<file path="src/rtl/output_buffer_ctrl.sv">
// Sequences the output buffer through its bit-plane capture/accumulate passes, zero-point correction and result unload.
// Optional debug pass counter port pass_cnt_o is compiled in by defining OBUF_CTRL_PASS_CNT_EN.
module output_buffer_ctrl #(
  parameter int NUM_GROUPS = 32,
  parameter int CNT_W      = 5,
  parameter int ITER_W     = 4
) (
  input  logic              clk_i,
  input  logic              rst_ni,
  input  logic              start_i,
  input  logic              abort_i,
  input  logic [2:0]        pim_mode_i,
  input  logic [ITER_W-1:0] num_iter_i,
  input  logic              zp_apply_i,
  input  logic              flash_valid_i,
  input  logic              load_req_i,
  output logic              buf_write_en_1_o,
  output logic              buf_write_en_2_o,
  output logic              buf_read_en_o,
  output logic              shift_counter_en_o,
  output logic [2:0]        pim_mode_o,
  output logic              zero_point_en_o,
  output logic              load_en_o,
  output logic [CNT_W-1:0]  load_cnt_o,
  output logic              load_valid_o,
  output logic              busy_o,
`ifdef OBUF_CTRL_PASS_CNT_EN
  output logic [ITER_W-1:0] pass_cnt_o,
`endif
  output logic              done_o
);

  typedef enum logic [2:0] {IDLE, W1, W2, RD, ACC, ZP, LOAD, FIN} state_t;

  localparam logic [ITER_W-1:0] ITER_ONE = ITER_W'(1);
  localparam logic [CNT_W-1:0]  CNT_ONE  = CNT_W'(1);
  localparam logic [CNT_W-1:0]  LAST_IDX = CNT_W'(NUM_GROUPS - 1);

  state_t            state_q, state_d;
  logic [ITER_W-1:0] num_iter_q, num_iter_d, iter_cnt_q, iter_cnt_d;
  logic              zp_apply_q, zp_apply_d;
  logic [CNT_W-1:0]  idx_q, idx_d, cnt_d;
  logic [2:0]        mode_d;
  logic              wr1_d, wr2_d, rd_d, shift_d, zp_d, ld_d, vld_d, done_d;

  // Every strobe is registered, so each one appears the cycle after the state that decided it.
  always_comb begin
    state_d    = state_q;
    num_iter_d = num_iter_q;
    iter_cnt_d = iter_cnt_q;
    zp_apply_d = zp_apply_q;
    idx_d      = idx_q;
    cnt_d      = load_cnt_o;
    mode_d     = pim_mode_o;
    wr1_d      = 1'b0;
    wr2_d      = 1'b0;
    rd_d       = 1'b0;
    shift_d    = 1'b0;
    zp_d       = 1'b0;
    ld_d       = 1'b0;
    done_d     = 1'b0;
    vld_d      = load_en_o & ~abort_i;
    if (abort_i) begin
      state_d = IDLE;
    end else begin
      case (state_q)
        IDLE: if (start_i) begin
          mode_d     = pim_mode_i;
          num_iter_d = (num_iter_i == '0) ? ITER_ONE : num_iter_i;
          zp_apply_d = zp_apply_i;
          iter_cnt_d = '0;
          idx_d      = '0;
          state_d    = W1;
        end
        W1: if (flash_valid_i) begin
          wr1_d   = 1'b1;
          state_d = W2;
        end
        W2: if (flash_valid_i) begin
          wr2_d   = 1'b1;
          state_d = RD;
        end
        RD: begin
          rd_d    = 1'b1;
          state_d = ACC;
        end
        ACC: begin
          shift_d    = 1'b1;
          iter_cnt_d = iter_cnt_q + ITER_ONE;
          if (iter_cnt_q + ITER_ONE == num_iter_q) state_d = zp_apply_q ? ZP : LOAD;
          else                                     state_d = W1;
        end
        ZP: begin
          zp_d    = 1'b1;
          state_d = LOAD;
        end
        LOAD: if (load_req_i) begin
          ld_d  = 1'b1;
          cnt_d = idx_q;
          if (idx_q == LAST_IDX) state_d = FIN;
          else                   idx_d   = idx_q + CNT_ONE;
        end
        FIN: begin
          done_d  = 1'b1;
          state_d = IDLE;
        end
        default: state_d = IDLE;
      endcase
    end
  end

  always_ff @(posedge clk_i) begin
    if (!rst_ni) begin
      state_q            <= IDLE;
      num_iter_q         <= '0;
      iter_cnt_q         <= '0;
      zp_apply_q         <= 1'b0;
      idx_q              <= '0;
      load_cnt_o         <= '0;
      pim_mode_o         <= '0;
      buf_write_en_1_o   <= 1'b0;
      buf_write_en_2_o   <= 1'b0;
      buf_read_en_o      <= 1'b0;
      shift_counter_en_o <= 1'b0;
      zero_point_en_o    <= 1'b0;
      load_en_o          <= 1'b0;
      load_valid_o       <= 1'b0;
      done_o             <= 1'b0;
      busy_o             <= 1'b0;
    end else begin
      state_q            <= state_d;
      num_iter_q         <= num_iter_d;
      iter_cnt_q         <= iter_cnt_d;
      zp_apply_q         <= zp_apply_d;
      idx_q              <= idx_d;
      load_cnt_o         <= cnt_d;
      pim_mode_o         <= mode_d;
      buf_write_en_1_o   <= wr1_d;
      buf_write_en_2_o   <= wr2_d;
      buf_read_en_o      <= rd_d;
      shift_counter_en_o <= shift_d;
      zero_point_en_o    <= zp_d;
      load_en_o          <= ld_d;
      load_valid_o       <= vld_d;
      done_o             <= done_d;
      busy_o             <= (state_d != IDLE);
    end
  end

`ifdef OBUF_CTRL_PASS_CNT_EN
  assign pass_cnt_o = iter_cnt_q;
`endif

endmodule

</file>
<file path="config.mk">
export PLATFORM = ihp-sg13g2
export DESIGN_NAME = output_buffer_ctrl
export DESIGN_NICKNAME = d
export VERILOG_FILES = /design/src/rtl/output_buffer_ctrl.sv
export SDC_FILE = /design/constraint.sdc
export NUM_CORES = 1
export LEC_CHECK = 0
export ABC_AREA = 1
export BUFFER_PORTS_ARGS = -buffer_cell sg13g2_buf_4
export CELL_PAD_IN_SITES_DETAIL_PLACEMENT = 1
export CELL_PAD_IN_SITES_GLOBAL_PLACEMENT = 1
export CORE_UTILIZATION = 47
export DETAILED_ROUTE_END_ITERATION = 6
export PLACE_DENSITY_LB_ADDON = 0.1
export SLEW_MARGIN = 20
export SYNTH_ARGS = -nofsm -noshare
export SYNTH_HDL_FRONTEND = slang
export SYNTH_SLANG_ARGS = --single-unit
export TNS_END_PERCENT = 1
</file>
<file path="constraint.sdc">
create_clock -name clk_i -period 3.07 [get_ports clk_i]
set_clock_uncertainty 0.1 [all_clocks]
set_input_delay 0.614 -clock clk_i [delete_from_list [all_inputs] [get_ports clk_i]]
set_output_delay 0.614 -clock clk_i [all_outputs]
set_load 0.02 [all_outputs]
</file>
==> After elaboration in Yosys (flattened, before gate mapping) <==
Index checks and enable logic that the tools add are counted.
{ "word_totals": {"input_bits": 14, "output_inout_bits": 17, "ff_bits": 34, "elab_cells": 71} }
{ "op_classes": {"n_reduce_logical": 13, "eq_ne": 12, "addsub": 2, "bitwise": 6, "mux": 22} }
{ "ops": {"columns": ["op", "n"], "rows": [
  ["case mux 3 bit (8 select lines)", 1],
  ["2-to-1 mux 3 bit", 7],
  ["2-to-1 mux 5 bit", 3],
  ["equality test 3 bit, second input constant", 4],
  ["case mux 5 bit (2 select lines)", 1],
  ["AND reduction 3 bit", 3],
  ["OR reduction 3 bit", 3],
  ["2-to-1 mux 4 bit", 2],
  ["case mux 4 bit (2 select lines)", 1],
  ["equality test 3 x 2 -> 1 bit, second input constant", 2],
  ["2-to-1 mux 1 bit", 6],
  ["inequality test 2 bit, second input constant", 3],
  ["adder 5 x 1 -> 5 bit, second input constant", 1],
  ["equality test 5 bit, second input constant", 1],
  ["NOT 1 bit", 5],
  ["AND reduction 5 bit", 1],
  ["adder 4 x 1 -> 4 bit, second input constant", 1],
  ["equality test 4 bit", 1],
  ["logical NOT 4 bit", 1],
  ["nonzero test 2 bit", 2],
  ["equality test 3 x 1 -> 1 bit, second input constant", 1],
  ["logical NOT 3 bit", 1],
  ["nonzero test 3 bit", 1],
  ["2-to-1 mux 2 bit", 1],
  ["2 further kinds", 2]
]} }

==> Logic depth before layout (Yosys ltp) <==
Gate-level depths: netlist of the first run.
{ "logic_depth": {"word_depth": 6, "depth_mapped": 11, "depth_no_buf": 11} }

==> Worst setup path after synthesis of the first run <==
No wires, ideal clock.
{ "synth_path": {"path_type": "input -> register", "start": "input port start_i", "end": "register zp_apply_q", "path_buffers": 1, "cell_stages": 7, "setup_time_ns": 0.123, "required_time_ns": 2.847, "path_slack_ns": 1.727, "arrival_ns": 1.120, "cell_sequence": "nor2b_2 > inv_2 > nor2_2 > inv_4 > buf_8 > o21ai_1 > a21oi_1"} }
{ "synth_via": {"elab_chain_len": 1} }
{ "synth_lines": {"columns": ["item", "line", "text"], "rows": [
  ["start, declared", "10", "input logic start_i,"],
  ["AND reduction 3 bit (no source line)", null, null],
  ["end signal, assigned", "134", "zp_apply_q <= zp_apply_d;"],
  ["end, declared", "41", "logic zp_apply_q, zp_apply_d;"]
]} }
No other way between the ends.
A chain may end at the register's enable or synchronous reset.

==> Worst setup path after layout of the first run <==
{ "layout_path": {"start": "input port start_i", "end": "register idx_q[2]"} }
{ "layout_via": {"elab_chain_len": 2} }
{ "layout_lines": {"columns": ["item", "line", "text"], "rows": [
  ["inequality test 2 bit (no source line)", null, null],
  ["AND reduction 5 bit (no source line)", null, null],
  ["end signal, assigned", "135", "idx_q <= idx_d;"],
  ["end, declared", "42", "logic [CNT_W-1:0] idx_q, idx_d, cnt_d;"]
]} }
No other way between the ends.

==> impl_metrics.tcl, run 1 <==
set metrics [dict create \
    crit_chain "buf_4, nor2b_2, inv_2, nor2_2, inv_4, buf_1, nand2_2, a21oi_1, nor3_1" \
    cts_made_buffers 9 \
    syn_avg_cell_area_um2 15.62 \
    synth_seq_cells 34 \
    antenna_left 0 \
    critPathBufInv 4 \
    vias_per_cell 5.136 \
    finalNetCount 282 \
    crit_path_end_kind "flop" \
    io_buffer_count 30 \
    slew_violations 0 \
    max-clock-path-buffers 2 \
    period_minus_slack_ns 1.463 \
    row_count 20 \
    critical-path-max-stage-delay_ns 0.18 \
    overflow 0 \
    multiInputGateArea_um2 1132 \
    clkLatencyLatePin_ns 0.22 \
    postSynthCellCount 193 \
    post-route-period-util_pct 47.64 \
    die-area_um2 13240 \
    cts_resized 0 \
    crit_fanout 8 \
    metal4_length_um 84 \
    ys_warn_count 1 \
    ys_types 23 \
    cts_root_buf "buf_4" \
    min_path_type "flop to flop" \
    area_growth_pct 27.51 \
    tritoncts "built" \
    slowest_stage "nor2_2" \
    drv_cap 0 \
    first_pass_iters 4 \
    drt_iter0_drc 76 \
    postCtsSetupRepairBufs 0 \
    num_vias 1397 \
    final-seq-area_um2 1666 \
    synth_area_um2 3014 \
    startpoint_type "input pin" \
    num-fill-cells 424 \
    hold_viol_final 0 \
    tightestPinTransition_ns 0.2098 \
    die_w_um 115.1 \
    num_antenna_cells 0 \
    dpl.hpwl_mm 4.440 \
    wl_per_cell_um 20.53 \
    power_density_nw_per_um2 229.6 \
    max_slew_margin_pct 91.63 \
    wl_metal3_mm 2.230 \
    required_ns 3.06 \
    setup_violations 0 \
    first_global_vias 1524 \
    core_um2 6024 \
    htreeDepth 3 \
    drv_fanout 0 \
    criticalPathCategory "input pin to flop" \
    grt_usage_pct 6.467 \
    p_leak_nw 125.6 \
    start_util_pct 50.03 \
    tap_cells 0 \
    path_clk_slew_ns 0.04 \
    drt-metal2-wl_mm 3.269 \
    crit_arrival_ns 1.45 \
    antenna_found_initial 0 \
    grt_start_max_net_pins 9 \
    ir_worst_vdd_uv 2146 \
    grt_pass1_wl_mm 9.208 \
    io_pins 31 \
    fmax_mhz 683.7 \
    status "completed" \
    rsz0062_at_grt "no" \
    drc 0 \
    die_height_um 115.1 \
    final_util_pct 63.80 \
    place_congestion 0.4860 \
    setup_tns_ns 0 \
    cts_hold_buf 0 \
    routed_wl_mm 5.584 \
    seq_area_frac_synth_pct 55.27 \
    cts.sinks 34 \
    cp_top_family "simple AND/OR/NAND/NOR gates" \
    drive_gt1_share_pct 23.90 \
]
==> synth_stat cells <==
| cell type | count | area (µm²) |
|---|---|---|
| a21oi_1 | 24 | 217.7 |
| buf_1 | 1 | 7.258 |
| buf_8 | 1 | 23.59 |
| dfrbpq_1 | 34 | 1666 |
| inv_1 | 24 | 130.6 |
| inv_2 | 5 | 36.29 |
| inv_4 | 1 | 10.89 |
| nand2_1 | 23 | 166.9 |
| nand2_2 | 10 | 108.9 |
| nand2b_1 | 4 | 36.29 |
| nand2b_2 | 1 | 14.52 |
| nand3_1 | 9 | 81.65 |
| nand4_1 | 2 | 21.77 |
| nor2_1 | 15 | 108.9 |
| nor2_2 | 7 | 76.20 |
| nor2b_1 | 4 | 36.29 |
| nor2b_2 | 1 | 12.70 |
| nor3_1 | 8 | 72.58 |
| nor3_2 | 1 | 16.33 |
| nor4_1 | 1 | 10.89 |
| o21ai_1 | 15 | 136.1 |
| tiehi | 1 | 7.258 |
| xor2_1 | 1 | 14.52 |
==> cell usage in the layout (no fill, tap or decap), drive strengths merged <==
cell type,count
a21oi,24
buf,42
dfrbpq,34
inv,36
nand2,33
nand2b,5
nand3,9
nand4,2
nor2,22
nor2b,5
nor3,9
nor4,1
o21ai,15
tiehi,34
xor2,1
==> kinds of logic after synthesis <==
logic type,after synthesis,share of synthesized area (%)
compound gates,39,11.74
xor+xnor,1,0.4816
buf+inv,32,6.924
flops,34,55.27
other cells,1,0.2408
simple gates,86,25.35
==> registers in the layout, summed over array words and instances (netlist names), 3 cells and up <==
signal and flops:
idx_q 5, iter_cnt_q 4, state_q 3, load_cnt_o 5, pim_mode_o 3, num_iter_q 4
==> area by class of cell <==
cell class	count	area share (%)
clock buffers	9	3.399
tie cells	34	6.421
multi-input cells	126	29.46
flip-flops and latches	34	43.34
repair buffers	33	11.90
clock inverters	6	0.8499
inverters	30	4.627
==> final timing paths <==
check / start / end / slack [ns] / cells past startpoint
min: load_en_o / load_valid_o / 0.18 / 1
min reg2reg: load_en_o / load_valid_o / 0.18 / 1
max reg2reg: state_q[2] / idx_q[2] / 1.68 / 10
max: start_i / idx_q[2] / 1.61 / 9
==> power by group <==
group	switching [mW]	internal, mW
sequential	0.00305	0.609
combinational	0.0312	0.0198
clock	0.106	0.113
==> metrics by stage <==
stage                     area (µm²)  total power, mW  cells  hold WS [ns]  setup slack [ns]
final                           3843           0.8824    272        0.1796             1.607
after global routing            3843           0.9157    272        0.2024             1.555
after CTS                       3843           0.8900    272        0.1829             1.608
after detailed placement        3680           0.6687    257        0.1710             1.375
after global placement          3680           0.6672    257        0.1762             1.392
after floorplan                 3253           0.6478    226        0.1644             1.727
==> layer usage <==
layer	global-route usage [%]	up-vias	share of wire (%)
Metal5	0	-	0
Metal4	0	0	1.5
Metal3	9.393	14	40
Metal2	17.44	617	59
Metal1	-	766	-
Power figures use the tool's default switching activity.
==> run 2: changes to the inputs <==
--- a/config.mk
+++ b/config.mk
@@ -5,11 +5,11 @@
 export SDC_FILE = /design/constraint.sdc
 export NUM_CORES = 1
 export LEC_CHECK = 0
-export ABC_AREA = 1
+export ABC_AREA = 0
 export BUFFER_PORTS_ARGS = -buffer_cell sg13g2_buf_4
 export CELL_PAD_IN_SITES_DETAIL_PLACEMENT = 1
 export CELL_PAD_IN_SITES_GLOBAL_PLACEMENT = 1
-export CORE_UTILIZATION = 47
+export CORE_UTILIZATION = 45
 export DETAILED_ROUTE_END_ITERATION = 6
 export PLACE_DENSITY_LB_ADDON = 0.1
 export SLEW_MARGIN = 20
==> constraint.sdc (replaced) <==
create_clock -name clk_i -period 1.4 [get_ports clk_i]
set_clock_uncertainty 0.1 [all_clocks]
set_input_delay 0.28 -clock clk_i [delete_from_list [all_inputs] [get_ports clk_i]]
set_output_delay 0.28 -clock clk_i [all_outputs]
set_load 0.02 [all_outputs]
==> impl_metrics.tcl, run 2 <==
set metrics [dict create \
    synth_area_um2 3101 \
    io_buffer_count 30 \
    cts_hold_buf 0 \
    startpoint_type "flop" \
    p_total_mw 1.932 \
    tritoncts "built" \
    dpl.hpwl_mm 4.568 \
    internal-power_mw 1.638 \
    cp_top_family "simple AND/OR/NAND/NOR gates" \
    wl_metal3_mm 2.518 \
    p_sw_uw 293.7 \
    routed_wl_mm 5.633 \
    yosysTopAreaCellShare_pct 53.72 \
    rsz0062_at_grt "no" \
    p_comb_share_pct 6.1 \
    place_congestion 0.5098 \
    num_antenna_cells 0 \
    slew_violations 0 \
    setup_tns_ns 0 \
    synth_ff_type "dfrbpq_1" \
    slowest_stage "dfrbpq_1" \
    vias_per_cell 5.368 \
    drt_iter0_drc 40 \
    worstHoldStart "flash_valid_i" \
    area_growth_pct 26.21 \
    first_global_vias 1453 \
    syn_avg_cell_area_um2 18.35 \
    drv_fanout 0 \
    synth_area_leaders "dfrbpq_1, mux2_1, and2_1" \
    cts.sinks 34 \
    period_minus_slack_ns 1.244 \
    yosysTopAreaCell "dfrbpq_1" \
    hold_viol_final 0 \
    fin_ws_ns 0.1555 \
    wl_per_cell_um 22.53 \
    criticalPathCategory "flop to flop" \
    grt_usage_pct 6.100 \
    r2r_slack_ns 0.16 \
    post-route-period-util_pct 88.89 \
    critical-path-max-stage-delay_ns 0.28 \
    postCtsSetupRepairBufs 0 \
    metal4_length_um 45 \
    r2r_start "state_q[2]" \
    grt_start_max_net_pins 9 \
    ys_warn_count 1 \
    place_ws_ns 0.1437 \
    clockPowerShare_pct 24.6 \
    final_cell_mix "buf_4, dfrbpq_1, tiehi" \
    placed_area_um2 3750 \
    final_common_cell "buf_4" \
    setup_violations 0 \
    die_w_um 118.0 \
    crit_chain "nand2_1, mux2_1, nor3_1, nand3b_1, a21oi_1" \
    num_vias 1342 \
    drc 0 \
    overflow 0 \
    switching_share_pct 15.20 \
    critPathBufInv 0 \
    fmax_mhz 803.5 \
    crit_arrival_ns 1.24 \
    max_slew_margin_pct 88.94 \
    power_density_nw_per_um2 493.7 \
    clkLatencyLatePin_ns 0.22 \
    hold_depth 3 \
    antenna_found_initial 0 \
    synth_seq_cells 34 \
    cts_root_buf "buf_4" \
    crit_path_end_kind "flop" \
    drive_gt1_share_pct 18.40 \
    tap_cells 0 \
    hold_end "buf_write_en_2_o" \
    drv_cap 0 \
    antenna_left 0 \
    grt_pass1_wl_mm 9.187 \
    p_seq_share_pct 69.3 \
    path_clk_slew_ns 0.04 \
    reg.largest.list "idx_q (5), load_cnt_o (5)" \
    p_leak_nw 158.7 \
    rr_worst_depth 5 \
    required_ns 1.40 \
    row_count 21 \
    max-clock-path-buffers 2 \
    drt-metal2-wl_mm 3.070 \
    finalNetCount 260 \
    cts_resized 0 \
    crit_fanout 8 \
    core_um2 6554 \
    die_height_um 118.0 \
    ir_worst_vdd_uv 3898 \
    start_util_pct 47.31 \
    min_path_type "input pin to flop" \
    synth.most_common_cell "dfrbpq_1" \
    ys_types 31 \
    seq_area_frac_synth_pct 53.72 \
    postSynthCellCount 169 \
    cts_made_buffers 9 \
    final_cell_area_um2 3914 \
    io_pins 31 \
    die-area_um2 13930 \
    rr_endpoint "idx_q[0]" \
    htreeDepth 3 \
    first_pass_iters 4 \
    synth_common_cells "dfrbpq_1, nor2_1, and2_1, mux2_1, nor3_1" \
    status "completed" \
    tightestPinTransition_ns 0.2774 \
]
[run 2: worst max-delay path by stage]
stage                             to           from  slack, ns  depth (start not counted)
after detailed placement    idx_q[0]     load_req_i       0.14                          6
final                       idx_q[0]     state_q[2]       0.16                          5
after floorplan           state_q[0]  iter_cnt_q[2]       0.31                          5
after CTS                   idx_q[1]     state_q[2]       0.16                          5
after global routing        idx_q[3]     state_q[2]       0.04                          5
after global placement      idx_q[0]     load_req_i       0.15                          6
[run 2: worst reg2reg max path, delay by kind of cell, from the launching register on]
| family | cells | stage delay [ns] |
|---|---|---|
| compound gates | 1 | 0.07 |
| mux | 1 | 0.19 |
| simple gates | 3 | 0.48 |
| flops | 1 | 0.28 |
[run 2: final cells by class]
type	instances	area, µm²
sequential	34	1666
clock buffer	9	130.6
fill	447	2640
inverter	8	45.36
tie	34	246.8
timing repair buffer	38	493.5
multi-input combinational	121	1299
clock inverter	6	32.66
[run 2: power groups by stage]
stage | logic (mW) | clock network, mW | registers (mW)
6_report | 0.118 | 0.475 | 1.34
5_1_grt | 0.131 | 0.546 | 1.34
4_1_cts | 0.117 | 0.497 | 1.34
3_5_place_dp | 0.117 | 0 | 1.35
3_3_place_gp | 0.114 | 0 | 1.35
2_1_floorplan | 0.0712 | 0 | 1.36
[run 2: cell families after synthesis]
family	count (synthesis)	synth area share, %
xor gates and xnor gates	6	2.809
other	1	0.2341
and+or+nand+nor	80	24.52
muxes	12	7.022
AOI/OAI and AO/OA	23	7.544
buffers and inverters	13	4.155
DFF	34	53.72
[run 2: metal layers]
metal | track usage, % | up-vias | part of all wire [%]
Metal1 | - | 736 | -
Metal2 | 15.69 | 596 | 55
Metal3 | 9.486 | 10 | 45
Metal4 | 0 | 0 | 0.80
Metal5 | 0 | - | 0
[run 2: stage by stage]
stage	instances	util, %	hold slack (ns)
global route	250	59.72	0.1119
floorplan	202	-	0.1818
finish	250	59.72	0.1376
global placement	235	57.23	0.1621
CTS	250	59.72	0.1299
detailed placement	235	57.23	0.1680
==> run 3: changes to the inputs <==
==> constraint.sdc (replaced) <==
create_clock -name clk_i -period 1.28 [get_ports clk_i]
set_clock_uncertainty 0.1 [all_clocks]
set_input_delay 0.256 -clock clk_i [delete_from_list [all_inputs] [get_ports clk_i]]
set_output_delay 0.256 -clock clk_i [all_outputs]
set_load 0.02 [all_outputs]
==> impl_metrics.tcl, run 3 (synthesis results as in run 2) <==
set metrics [dict create \
    drv_cap 0 \
    switching_share_pct 15.64 \
    dpl.hpwl_mm 4.872 \
    status "completed" \
    criticalPathCategory "flop to flop" \
    htreeDepth 3 \
    antenna_found_initial 0 \
    final_cell_area_um2 3950 \
    p_sw_uw 332.3 \
    ir_worst_vdd_uv 5304 \
    drc 0 \
    period_minus_slack_ns 1.207 \
    antenna_left 0 \
    cts_made_buffers 9 \
    core_um2 6554 \
    wl_per_cell_um 23.65 \
    startpoint_type "flop" \
    required_ns 1.29 \
    place_congestion 0.5149 \
    power_density_nw_per_um2 538.0 \
    crit_chain "nand3_1, xnor2_1, and4_1, a21o_1, or3_1" \
    die_w_um 118.0 \
    drive_gt1_share_pct 20.24 \
    drv_fanout 0 \
    routed_wl_mm 5.960 \
    slowest_stage "dfrbpq_1" \
    clockPowerShare_pct 24.9 \
    tap_cells 0 \
    p_leak_nw 158.5 \
    crit_fanout 7 \
    drt_iter0_drc 51 \
    cts_hold_buf 0 \
    path_clk_slew_ns 0.04 \
    io_pins 31 \
    internal-power_mw 1.793 \
    setup_tns_ns 0 \
    multiInputGateArea_um2 1317 \
    grt_usage_pct 6.291 \
    crit_path_end_kind "flop" \
    cts.sinks 34 \
    hold_viol_final 0 \
    io_buffer_count 30 \
    min_path_type "input pin to flop" \
    grt_pass1_wl_mm 9.554 \
    overflow 0 \
    grt_start_max_net_pins 9 \
    reg.largest.list "idx_q (5), load_cnt_o (5)" \
    row_count 21 \
    die-area_um2 13930 \
    die_height_um 118.0 \
    first_pass_iters 4 \
    post-route-period-util_pct 94.28 \
    tightestPinTransition_ns 0.2392 \
    vias_per_cell 5.409 \
    postCtsSetupRepairBufs 0 \
    final_cell_mix "buf_4, dfrbpq_1, tiehi" \
    clkLatencyLatePin_ns 0.22 \
    placed_area_um2 3767 \
    final-seq-area_um2 1666 \
    num_vias 1363 \
    rsz0062_at_grt "no" \
    start_util_pct 47.31 \
    max-clock-path-buffers 2 \
    slew_violations 0 \
    tritoncts "built" \
    num_antenna_cells 0 \
    final_common_cell "buf_4" \
    num-fill-cells 433 \
    max_slew_margin_pct 90.46 \
    finalNetCount 262 \
    area_growth_pct 27.38 \
    critical-path-max-stage-delay_ns 0.26 \
    cts_root_buf "buf_4" \
    fmax_mhz 828.7 \
    p_comb_share_pct 6.3 \
    first_global_vias 1443 \
    crit_arrival_ns 1.21 \
    setup_violations 0 \
    p_seq_share_pct 68.9 \
]
## run 3: path summary, 6_finish.rpt
path	startpoint	end	slack, ns	cells past startpoint
setup / recovery	iter_cnt_q[1]	busy_o	0.07	5
hold / removal	rst_ni	load_cnt_o[2]	0.1	2
setup reg to reg	iter_cnt_q[1]	busy_o	0.07	5
hold reg to reg	load_en_o	load_valid_o	0.18	1
## run 3: power groups by stage
stage	Clock (mW)	Combinational, mW	Sequential [mW]
after floorplan	0	0.0779	1.48
after global placement	0	0.125	1.48
after detailed placement	0	0.129	1.48
after CTS	0.544	0.130	1.46
after global routing	0.600	0.146	1.46
final	0.529	0.133	1.46
## run 3: worst max-delay path: cells and delay by family (launching register included)
| kind | cells | cell delay (ns) |
|---|---|---|
| AND/OR/NAND/NOR | 3 | 0.46 |
| flip-flops | 1 | 0.26 |
| XOR/XNOR | 1 | 0.15 |
| AO/OA/AOI/OAI | 1 | 0.12 |
## run 3: per-layer routing
metal / up-vias / GRT usage, % / wire [µm]
Metal2: 612 / 16.92 / 3354
Metal4: 0 / 0 / 66
Metal1: 735 / - / -
Metal3: 16 / 9.229 / 2538
Metal5: - / 0 / 0
## run 3: stage by stage
step	instances	hold WS (ns)	worst slack (ns)	power, mW	util (%)
final	252	0.09836	0.07322	2.125	60.27
after global placement	237	0.1625	0.06313	1.606	57.48
after CTS	252	0.09426	0.01844	2.137	59.97
after detailed placement	237	0.1727	0.03141	1.610	57.48
after floorplan	202	0.1818	0.1943	1.560	-
after global routing	252	0.08086	0.0002506	2.208	60.27
## run 3: area by class of cell
| type | instances | area share [%] |
|---|---|---|
| clock inverter | 6 | 0.8268 |
| tie | 34 | 6.247 |
| timing repair buffer | 40 | 12.95 |
| sequential | 34 | 42.17 |
| multi-input combinational | 121 | 33.35 |
| clock buffer | 9 | 3.307 |
| inverter | 8 | 1.148 |
## run 3: timing repair
item                                   CTS  global route
endpoints found under the hold margin    0             0
resized for setup                        0             4
setup endpoints to repair                0             7
